===== src/rtl/zs_timer.sv =====
// zs_timer: TL-UL mtime/mtimecmp timer, single-outstanding responder.
// Define ZS_TIMER_HI_LATCH_EN for a coherent MTIME_HI shadow latched by LO reads.
package zs_timer_pkg;
  typedef struct packed {
    logic        a_valid;
    logic [2:0]  a_opcode;
    logic [2:0]  a_param;
    logic [1:0]  a_size;
    logic [7:0]  a_source;
    logic [31:0] a_address;
    logic [3:0]  a_mask;
    logic [31:0] a_data;
    logic        d_ready;
  } tl_h2d_t;

  typedef struct packed {
    logic        d_valid;
    logic [2:0]  d_opcode;
    logic [2:0]  d_param;
    logic [1:0]  d_size;
    logic [7:0]  d_source;
    logic        d_sink;
    logic [31:0] d_data;
    logic        d_error;
    logic        a_ready;
  } tl_d2h_t;

  localparam logic [2:0] PUT_FULL    = 3'd0;
  localparam logic [2:0] PUT_PARTIAL = 3'd1;
  localparam logic [2:0] GET         = 3'd4;
  localparam logic [2:0] ACK         = 3'd0;
  localparam logic [2:0] ACK_DATA    = 3'd1;
endpackage

module zs_timer
  import zs_timer_pkg::*;
#(
  parameter int          PrescaleWidth = 12,
  parameter logic [63:0] CmpResetVal   = 64'hFFFF_FFFF_FFFF_FFFF
) (
  input  logic    clk_i,
  input  logic    rst_ni,
  input  tl_h2d_t tl_i,
  output tl_d2h_t tl_o,
  output logic    intr_timer_o
);

  typedef enum logic {
    ST_IDLE,
    ST_RSP
  } st_e;

  localparam logic [PrescaleWidth-1:0] POne = 1;

  st_e st_q, st_d;

  logic [4:0]  addr;
  logic [2:0]  sel;
  logic [31:0] wdata;
  logic        accept;
  logic        is_get;
  logic        is_put;
  logic        bad;
  logic        wr_en;
  logic        rd_en;
  logic [7:0]  we;
  logic [31:0] rdata;
  logic [31:0] hi_rd;

  logic                     ctrl_en_q;
  logic [PrescaleWidth-1:0] prescale_q;
  logic [PrescaleWidth-1:0] pcnt_q;
  logic [63:0]              mtime_q;
  logic [63:0]              mtimecmp_q;
  logic                     intr_state_q;
  logic                     intr_enable_q;
  logic                     tick;
  logic                     cmp_hit;

  logic [2:0]  rsp_opcode_q;
  logic [1:0]  rsp_size_q;
  logic [7:0]  rsp_source_q;
  logic [31:0] rsp_data_q;
  logic        rsp_error_q;

  logic unused_tl;
  assign unused_tl = ^{tl_i.a_param, tl_i.a_address[31:5]};

  assign addr   = tl_i.a_address[4:0];
  assign sel    = addr[4:2];
  assign wdata  = tl_i.a_data;
  assign accept = tl_i.a_valid & (st_q == ST_IDLE);
  assign is_get = (tl_i.a_opcode == GET);
  assign is_put = (tl_i.a_opcode == PUT_FULL);

  // PutPartialData and unknown opcodes fall out via !(is_get | is_put)
  assign bad = (addr[1:0] != 2'b00) | (tl_i.a_size != 2'd2) |
               (tl_i.a_mask != 4'hF) | ~(is_get | is_put);

  assign wr_en = accept & is_put & ~bad;
  assign rd_en = accept & is_get & ~bad;
  assign we    = wr_en ? (8'b1 << sel) : 8'b0;

`ifdef ZS_TIMER_HI_LATCH_EN
  logic [31:0] shadow_q;

  always_ff @(posedge clk_i or negedge rst_ni) begin
    if (!rst_ni) begin
      shadow_q <= '0;
    end else if (we[3]) begin
      shadow_q <= wdata;
    end else if (rd_en && sel == 3'd2) begin
      shadow_q <= mtime_q[63:32];
    end
  end

  assign hi_rd = shadow_q;
`else
  assign hi_rd = mtime_q[63:32];
`endif

  always_comb begin
    rdata = '0;
    unique case (sel)
      3'd0: rdata = {31'b0, ctrl_en_q};
      3'd1: rdata = {{(32-PrescaleWidth){1'b0}}, prescale_q};
      3'd2: rdata = mtime_q[31:0];
      3'd3: rdata = hi_rd;
      3'd4: rdata = mtimecmp_q[31:0];
      3'd5: rdata = mtimecmp_q[63:32];
      3'd6: rdata = {31'b0, intr_state_q};
      3'd7: rdata = {31'b0, intr_enable_q};
      default: rdata = '0;
    endcase
  end

  assign tick    = ctrl_en_q & (pcnt_q == prescale_q);
  assign cmp_hit = (mtime_q >= mtimecmp_q);

  always_ff @(posedge clk_i or negedge rst_ni) begin
    if (!rst_ni) begin
      ctrl_en_q     <= 1'b0;
      prescale_q    <= '0;
      mtimecmp_q    <= CmpResetVal;
      intr_enable_q <= 1'b0;
    end else begin
      if (we[0]) ctrl_en_q <= wdata[0];
      if (we[1]) prescale_q <= wdata[PrescaleWidth-1:0];
      if (we[4]) mtimecmp_q[31:0] <= wdata;
      if (we[5]) mtimecmp_q[63:32] <= wdata;
      if (we[7]) intr_enable_q <= wdata[0];
    end
  end

  always_ff @(posedge clk_i or negedge rst_ni) begin
    if (!rst_ni) begin
      pcnt_q <= '0;
    end else if (we[1]) begin
      pcnt_q <= '0;
    end else if (ctrl_en_q) begin
      pcnt_q <= tick ? '0 : pcnt_q + POne;
    end
  end

  // A half-write beats the tick and the other half skips the carry
  always_ff @(posedge clk_i or negedge rst_ni) begin
    if (!rst_ni) begin
      mtime_q <= '0;
    end else if (we[2]) begin
      mtime_q[31:0] <= wdata;
    end else if (we[3]) begin
      mtime_q[63:32] <= wdata;
    end else if (tick) begin
      mtime_q <= mtime_q + 64'd1;
    end
  end

  always_ff @(posedge clk_i or negedge rst_ni) begin
    if (!rst_ni) begin
      intr_state_q <= 1'b0;
    end else begin
      intr_state_q <= cmp_hit | (intr_state_q & ~(we[6] & wdata[0]));
    end
  end

  assign intr_timer_o = intr_state_q & intr_enable_q;

  always_ff @(posedge clk_i or negedge rst_ni) begin
    if (!rst_ni) begin
      rsp_opcode_q <= ACK;
      rsp_size_q   <= '0;
      rsp_source_q <= '0;
      rsp_data_q   <= '0;
      rsp_error_q  <= 1'b0;
    end else if (accept) begin
      rsp_opcode_q <= is_get ? ACK_DATA : ACK;
      rsp_size_q   <= tl_i.a_size;
      rsp_source_q <= tl_i.a_source;
      rsp_data_q   <= rd_en ? rdata : 32'b0;
      rsp_error_q  <= bad;
    end
  end

  always_ff @(posedge clk_i or negedge rst_ni) begin
    if (!rst_ni) st_q <= ST_IDLE;
    else         st_q <= st_d;
  end

  always_comb begin
    st_d = st_q;
    unique case (st_q)
      ST_IDLE: if (tl_i.a_valid) st_d = ST_RSP;
      ST_RSP:  if (tl_i.d_ready) st_d = ST_IDLE;
      default: st_d = ST_IDLE;
    endcase
  end

  always_comb begin
    tl_o          = '0;
    tl_o.a_ready  = (st_q == ST_IDLE);
    tl_o.d_valid  = (st_q == ST_RSP);
    tl_o.d_opcode = rsp_opcode_q;
    tl_o.d_size   = rsp_size_q;
    tl_o.d_source = rsp_source_q;
    tl_o.d_data   = rsp_data_q;
    tl_o.d_error  = rsp_error_q;
  end

endmodule


===== config.mk =====
export PLATFORM = ihp-sg13g2
export DESIGN_NAME = zs_timer
export DESIGN_NICKNAME = d
export VERILOG_FILES = /design/src/rtl/zs_timer.sv
export SDC_FILE = /design/constraint.sdc
export NUM_CORES = 1
export LEC_CHECK = 0
export ABC_AREA = 1
export BUFFER_PORTS_ARGS = -buffer_cell sg13g2_buf_2
export CORE_ASPECT_RATIO = 1.4
export CORE_UTILIZATION = 40
export DETAILED_ROUTE_END_ITERATION = 12
export PLACE_DENSITY = 0.6
export SLEW_MARGIN = 20
export SYNTH_ARGS = -nofsm -noshare
export SYNTH_HDL_FRONTEND = slang
export SYNTH_SLANG_ARGS = --single-unit

===== constraint.sdc =====
create_clock -name clk_i -period 4.1 [get_ports clk_i]
set_input_delay 0 -clock clk_i [delete_from_list [all_inputs] [get_ports clk_i]]
set_output_delay 0 -clock clk_i [all_outputs]
set_load 0.01 [all_outputs]

# ---- After elaboration in Yosys (flattened, before gate mapping)
# Cells that the tools add are included.
# W data, S select, Z words.
dict set report op_classes {
  add_sub_neg 2
  n_mul 0
  div_mod_pow 0
  magnitude_cmp 1
  n_eq_ne 12
  shift 1
  muxes 14
  bitwise 19
  reduce_logical 8
}
# cell count
set ops {}
lappend ops {{$pmux W32 S8} 1}
lappend ops {{$mux W32} 4}
lappend ops {{$add A64 B1 Y64 const B} 1}
lappend ops {{$ge A64 B64 Y1} 1}
lappend ops {{$mux W64} 1}
lappend ops {{$mux W12} 3}
lappend ops {{$eq A3 B3 Y1 const B} 5}
lappend ops {{$add A12 B1 Y12 const B} 1}
lappend ops {{$eq A12 B12 Y1} 1}
lappend ops {{$and A1 B1 Y1} 9}
lappend ops {{$mux W8} 1}
lappend ops {{$reduce_bool A2 Y1} 4}
lappend ops {{$shl A1 B3 Y8 const A} 1}
lappend ops {{$eq A3 B2 Y1 const B} 2}
lappend ops {{$logic_not A3 Y1} 2}
lappend ops {{$not A1 Y1} 5}
lappend ops {{$or A1 B1 Y1} 5}
lappend ops {{$ne A2 B2 Y1 const B} 2}
lappend ops {{$ne A4 B4 Y1 const B} 1}
lappend ops {{$reduce_and A2 Y1} 2}
lappend ops {{$eq A3 B1 Y1 const B} 1}
lappend ops {{$mux W1} 3}
lappend ops {{$pmux W1 S2} 1}
dict set report word_totals {
  regBits 202
  latch_bits 0
  mem_bits_rw 0
  mem_bits_ro 0
  input_bits 88
  out_inout_bits 53
  mem_count 0
}

# ---- Longest topological paths before layout
# Gate-level depths: netlist of run 1.
dict set report depth {
  word_depth 11
  ltp_mapped 22
}

# ---- Worst setup path before layout of run 1
# Ideal clock, no wire load.
dict set report synth_path {
  path_type {register -> register}
  startpoint {reg mtime_q[1]}
  endpoint {reg mtime_q[53]}
  t_arrival_ns 2.429
  required_time_ns 3.970
  setup_slack_ns 1.541
  stages_incl_launch_ff 19
  n_path_buf 1
  synth_period_minus_slack_ns 2.559
  cell_sequence {dfrbpq_1 nand3_1 nor3_2 nand4_1 nor3_2 nand4_1 nor3_2 nand3_1 nor3_2 nand4_1 nor3_2 nand4_1 buf_4 nor3_2 nand3_1 nand2b_1 nand2_1 nand2_2 o21ai_1}
}
dict set report synth_between {
  elab_chain_cells 3
}
# item line_no
set synth_lines {}
lappend synth_lines {{start, declared} 73} ;# logic [63:0] mtime_q;
lappend synth_lines {{start signal, assigned} 170} ;# mtime_q[31:0] <= wdata;
lappend synth_lines {{start signal, assigned} 174} ;# mtime_q <= mtime_q + 64'd1;
lappend synth_lines {{$add A64 B1 Y64} 174}
lappend synth_lines {{$mux W64} 173} ;# end else if (tick) begin
lappend synth_lines {{$mux W32} 171} ;# end else if (we[3]) begin
# No other way between the ends. The select of a mux whose other input is x is not followed.
# A chain may end at the register's enable or synchronous reset.

# ---- Worst setup path after layout of run 1
dict set report layout_path {
  startpoint {reg mtime_q[0]}
  endpoint {reg mtime_q[53]}
}
# The elaborated chain is that of the path after synthesis.

==> impl_metrics.toml, run 1 <==
[outcome]
status = "finished, violations left"
violations = "max-fanout violations"

[clocking]
postCtsSetupBuffers = 0
ctsRootBufferMaster = "sg13g2_buf_8"
clkTransAtPathRegs_ns = 0.03
cts-buffers-inserted = 49
cts-resized-gates = 0
cts_tree = "built"
worstSkewPairLatency_ns = 0.39
hold_buffers = 55
clock_tree.htree_level_count = 5
clockBufferDepth = 3
clock-sinks = 200

[finish]
final_area_um2 = 25000
antenna-diode-count = 0
areaGrowthSynthToFinish_pct = 17.0
layout_cell_share_with_drive_strength_beyond_1 = 0.0881
design.final.nets = 1933
most_frequent_cells_in_the_layout = "sg13g2_nand2_1 (285), sg13g2_o21ai_1 (251), sg13g2_nor2_1 (202)"
final_common_cell = "sg13g2_nand2_1"

[global_routing]
first_global_vias = 11800
global_route_usage_over_all_layers = 0.101
grt_overflow = 0
antenna_violations_before_repair = 0
grt_first_pass_wirelength_mm = 82.8
grt_max_degree = 17

[worst_setup_path]
required_ns = 4.35
critical_path_class = "reg -> reg"
cp_data_arrival_time_ns = 3.64
timing.critical_path.to_type = "flop"
critPathLaunchType = "flop"
path_max_fanout = 5

[timing]
slew_headroom = 0.778
final_count_of_hold_timing_violations = 0
fmax_mhz = 296
finalCritPeriodShare = 0.825
setup_viol_count_final = 0
postLayoutSetupSlackWorst_ns = 0.718
final-max-slew-violation-count = 0
min_period_ns = 3.38
drv_fanout = 1
grt_setup_unrepaired = "false"
timing.setup.tns_ns = 0
finalClockSkew_ns = 0.0193
worst_slew_pin_slew_ns = 0.556

[logic_synthesis]
synth_cells = 1600
syn_area_um2 = 21400
synth.yosys.seq_area_share = 0.458
yosysTopAreaCell = "sg13g2_dfrbpq_1"
yosysTopAreaCellShare = 0.458
synth_area_per_cell_um2 = 13.4
yosys_most_used_dff = "sg13g2_dfrbpq_1"
synth_warnings = 1
distinct_cell_type_count_of_the_synthesized_netlist = 29
yosys_reg_bits = 200
netlist_top_cells_area = "sg13g2_dfrbpq_1 (46%), sg13g2_o21ai_1 (11%), sg13g2_nand2_1 (9.7%)"

[route]
metal3WireLength_mm = 21.4
remaining_drc_errors = 0
drt_iter0_markers = 695
detail-route-antenna-nets = 0
wirelength_mm = 54.6
vias = 12000
wire_per_inst_um = 29.5
metal2Wirelength_mm = 29.4
via_per_inst = 6.49
drt-pass1-iter-count = 5
wl_metal4_mm = 3.72

[power]
net_switching_power_uw = 749
ir_worst_vdd_uv = 7500
areal_power_density_over_the_cells_nw_per_um2 = 184
power.share.switching = 0.162
leakagePower_nw = 1820
power.sequential.fraction = 0.567
report.power.total_mw = 4.61
power.share.clock = 0.388
combinational_share_of_power = 0.045
power.internal_mw = 3.86

[job]
maxCapViolations = 0

[floorplan]
dieHeight_um = 309
die_width_um = 230
die_area_um2 = 71100
pin_count = 141
num_rows = 71
initial_utilization = 0.409
floorplan.core_area_um2 = 52300
taps = 0

[placed_design]
io_buffers = 104
post-place-ws_ns = 0.780
dpl.hpwl_mm = 43.2
gpl.final_weighted_congestion = 0.479
placed_cell_area_um2 = 22600

[worst_hold_path]
hold_path.class = "in -> reg"
cell usage after synthesis (3+ instances only):
cell type        count
sg13g2_a21o_1       18
sg13g2_a21oi_1      65
sg13g2_a221oi_1     13
sg13g2_a22oi_1      39
sg13g2_and2_1        7
sg13g2_and3_1        3
sg13g2_buf_1        84
sg13g2_dfrbpq_1    200
sg13g2_inv_1       192
sg13g2_mux2_1       11
sg13g2_nand2_1     285
sg13g2_nand2b_1     22
sg13g2_nand3_1      43
sg13g2_nand3b_1      9
sg13g2_nand4_1      23
sg13g2_nor2_1      202
sg13g2_nor2b_1      10
sg13g2_nor3_1       51
sg13g2_nor3_2        7
sg13g2_nor4_1       41
sg13g2_o21ai_1     251
sg13g2_or2_1         3
sg13g2_xnor2_1      15
per-layer routing:
layer   vias to the layer above  share of wire  GRT usage
Metal1                     5974              -          -
Metal2                     5530           0.54      0.271
Metal3                      492           0.39      0.145
Metal4                       10          0.068    0.00188
Metal5                        -         0.0017          0
worst max-delay path: stages (launching register included):
cell	delay (ns)
sg13g2_dfrbpq_1	0.22
sg13g2_nand3_1	0.20
sg13g2_nor3_2	0.18
sg13g2_nand4_1	0.30
sg13g2_nor3_2	0.23
sg13g2_nand4_1	0.24
sg13g2_nor3_2	0.19
sg13g2_nand3_1	0.22
sg13g2_nor3_2	0.16
sg13g2_nand4_1	0.25
sg13g2_nor3_2	0.14
sg13g2_nand4_1	0.29
sg13g2_nor3_2	0.20
sg13g2_nand3_1	0.18
sg13g2_nand2b_1	0.12
sg13g2_nand2_1	0.05
sg13g2_nand2_2	0.04
sg13g2_o21ai_1	0.04
state kept, by name, indices dropped and copies added, names as in the netlist:
register,count
ctrl_en_q,1
pcnt_q,12
mtimecmp_q,64
st_q,1
intr_enable_q,1
rsp_opcode_q,1
intr_state_q,1
prescale_q,12
rsp_size_q,2
mtime_q,64
rsp_source_q,8
rsp_data_q,32
rsp_error_q,1
kinds of logic (layout without fill, tap and decap cells):
kind of cell / Yosys count / in the layout / share of synthesized area
and+or+nand+nor: 708 / 708 / 0.269
AOI/OAI and AO/OA: 386 / 386 / 0.173
buffers and inverters: 278 / 524 / 0.0784
DFF: 200 / 200 / 0.458
xor gates and xnor gates: 16 / 16 / 0.0109
muxes: 11 / 11 / 0.00934
other: 1 / 6 / 0.000340
power groups by stage:
stage	sequential (mW)	combinational, mW	clock [mW]
floorplan	2.64	0.0610	0
finish	2.61	0.209	1.79
detailed placement	2.64	0.180	0
CTS	2.61	0.211	1.81
global route	2.62	0.230	1.90
global placement	2.64	0.178	0
metrics by stage:
step | util | hold WS [ns] | std cells
4_1_cts | 0.478 | 0.0233 | 1851
5_1_grt | 0.478 | 0.0597 | 1851
3_5_place_dp | 0.431 | 0.153 | 1739
2_1_floorplan | - | 0.0815 | 1605
3_3_place_gp | 0.431 | 0.145 | 1739
6_report | 0.478 | 0.0500 | 1851
path summary, 6_finish.rpt:
| path | startpoint | to | slack, ns | cells past startpoint |
|---|---|---|---|---|
| max reg2reg | mtime_q[0] | mtime_q[53] | 0.72 | 17 |
| max in group asynchronous | rst_ni | rsp_data_q[27] | 2.68 | 7 |
| min reg2reg | rsp_data_q[25] | rsp_data_q[25] | 0.29 | 2 |
| min in group asynchronous | rst_ni | mtimecmp_q[3] | 0.24 | 2 |
| min | tl_i[35] | rsp_error_q | 0.05 | 7 |
| max | mtime_q[0] | mtime_q[53] | 0.72 | 17 |
cell type report:
class | count | area [µm²]
clock buffers | 49 | 1500
inverters | 193 | 1050
clock inverters | 8 | 43.5
repair buffers | 274 | 2680
fillers | 3215 | 27300
flip-flops and latches | 200 | 9800
multi-input cells | 1121 | 9890
tie cells | 6 | 43.5
No activity file was read; power rests on OpenSTA's default activity.
==> inputs of run 2 (changes only) <==
Clock period 4.1 ns to 3.12 ns, I/O delays scaled along.
==> impl_metrics.toml, run 2 (synthesis gave the netlist of run 1 again) <==
[timing]
worst_slew_pin_slew_ns = 0.522
min_period_ns = 2.93
setup_viol_count_final = 0
final_count_of_hold_timing_violations = 0
drv_fanout = 1
hold_ws_ns = 0.0568
grt_setup_unrepaired = "true"
finalCritPeriodShare = 0.941
postLayoutSetupSlackWorst_ns = 0.185
slew_headroom = 0.792
finalClockSkew_ns = 0.00801
fmax_mhz = 341
final-max-slew-violation-count = 0

[floorplan]
die_width_um = 230
num_rows = 71
floorplan.core_area_um2 = 52300
taps = 0
pin_count = 141
dieHeight_um = 309
initial_utilization = 0.409
die_area_um2 = 71100

[worst_setup_path]
required_ns = 3.37
timing.critical_path.to_type = "flop"
cp_data_arrival_time_ns = 3.18
critical_path_class = "reg -> reg"
critPathLaunchType = "flop"
path_max_fanout = 5

[outcome]
violations = "max-fanout violations"
status = "finished, violations left"

[route]
remaining_drc_errors = 0
drt_iter0_markers = 809
detail-route-antenna-nets = 0
vias = 12100
wire_per_inst_um = 29.4
drt-pass1-iter-count = 5
wirelength_mm = 54.8
via_per_inst = 6.49

[placed_design]
io_buffers = 104
placed_cell_area_um2 = 22600
dp.cells = 1747
gpl.final_weighted_congestion = 0.488
dpl.hpwl_mm = 43.4
post-place-ws_ns = 0.116

[power]
power.share.switching = 0.162
leakagePower_nw = 1810
report.power.total_mw = 6.06
net_switching_power_uw = 984
areal_power_density_over_the_cells_nw_per_um2 = 241
power.sequential.fraction = 0.567
combinational_share_of_power = 0.045
power.internal_mw = 5.07
ir_worst_vdd_uv = 11900
power.share.clock = 0.388

[clocking]
ctsRootBufferMaster = "sg13g2_buf_8"
cts_tree = "built"
cts-buffers-inserted = 49
clock_tree.htree_level_count = 5
clockBufferDepth = 3
clock-sinks = 200
worstSkewPairLatency_ns = 0.38
clkTransAtPathRegs_ns = 0.03

[finish]
layout_cell_share_with_drive_strength_beyond_1 = 0.0943
most_frequent_cells_in_the_layout = "sg13g2_nand2_1 (284), sg13g2_o21ai_1 (251), sg13g2_nor2_1 (202)"
final_area_um2 = 25200
final_common_cell = "sg13g2_nand2_1"
n_fill_cell = 3236
antenna-diode-count = 0
post_layout_nonfiller_instances = 1867
design.final.nets = 1949
biggestRegsByFlops = "mtime_q x64, mtimecmp_q x64, rsp_data_q x32"
areaGrowthSynthToFinish_pct = 17.8

[global_routing]
grt_overflow = 0
antenna_violations_before_repair = 0
first_global_vias = 11600
grt_max_degree = 17
grt_first_pass_wirelength_mm = 82.2
global_route_usage_over_all_layers = 0.101

[worst_hold_path]
hold_path.class = "in -> reg"

[job]
maxCapViolations = 0
run 2: cell types whose count changed in the layout (fill, tap and decap cells not counted), moves of 3 or more:
cell,change
sg13g2_dfrbpq_1,-3
sg13g2_buf_4,+3
sg13g2_buf_1,+12
sg13g2_dfrbpq_2,+3
run 2: path summary, 6_finish.rpt:
kind                       slack, ns  cells after the start        start            end
setup / recovery                0.19                     20   mtime_q[2]    mtime_q[53]
hold reg to reg                 0.28                      2  rsp_error_q    rsp_error_q
hold / removal                  0.06                      7     tl_i[35]    rsp_error_q
min in group asynchronous       0.25                      2       rst_ni  prescale_q[6]
setup reg to reg                0.19                     20   mtime_q[2]    mtime_q[53]
max in group asynchronous       1.82                      6       rst_ni    mtime_q[18]
run 2: per-layer routing:
layer	vias to the layer above	track usage	wire [µm]
Metal1	6000	-	-
Metal3	418	0.142	21400
Metal4	2	0.00296	3030
Metal2	5698	0.272	30300
Metal5	-	0	4
run 2: final cells by class:
| type | count | area (µm²) | share of cell area |
|---|---|---|---|
| Tie cell | 6 | 43.5 | 0.00173 |
| Multi-Input combinational cell | 1121 | 9910 | 0.394 |
| Clock buffer | 49 | 1500 | 0.0597 |
| Clock inverter | 8 | 43.5 | 0.00173 |
| Sequential cell | 200 | 9800 | 0.389 |
| Timing Repair Buffer | 290 | 2820 | 0.112 |
| Inverter | 193 | 1050 | 0.0418 |
run 2: metrics by stage:
step | util | TNS (ns)
after floorplan | - | 0
after CTS | 0.479 | 0
after detailed placement | 0.433 | 0
after global routing | 0.481 | -0.0864
after global placement | 0.433 | 0
final | 0.481 | 0
run 2: power groups by stage:
stage                     Sequential [mW]  Clock (mW)  Combinational, mW
after floorplan                      3.47           0             0.0802
after global placement               3.47           0              0.233
after detailed placement             3.47           0              0.235
after CTS                            3.44        2.38              0.276
after global routing                 3.44        2.49              0.299
final                                3.44        2.35              0.274
run 2: critical path, stage by stage, from the launching register on:
cell and delay (ns):
sg13g2_dfrbpq_2 0.21, sg13g2_nand3_1 0.10, sg13g2_buf_4 0.11, sg13g2_nor3_2 0.14, sg13g2_nand4_1 0.13, sg13g2_buf_2 0.12
sg13g2_nor3_2 0.13, sg13g2_nand4_1 0.20, sg13g2_nor3_2 0.23, sg13g2_nand3_1 0.16, sg13g2_nor3_2 0.16, sg13g2_nand4_1 0.20
sg13g2_nor3_2 0.15, sg13g2_nand4_1 0.12, sg13g2_buf_4 0.11, sg13g2_nor3_2 0.14, sg13g2_nand3_1 0.16, sg13g2_nand2b_1 0.12
sg13g2_nand2_2 0.05, sg13g2_nand2_2 0.04, sg13g2_o21ai_1 0.04
run 2: timing repair:
item                       4_1_cts  5_1_grt
setup buffers                    0       10
hold buffers                    53        0
setup endpoints to repair        0        9
resized for setup                0        9
hold endpoints to repair       161        0
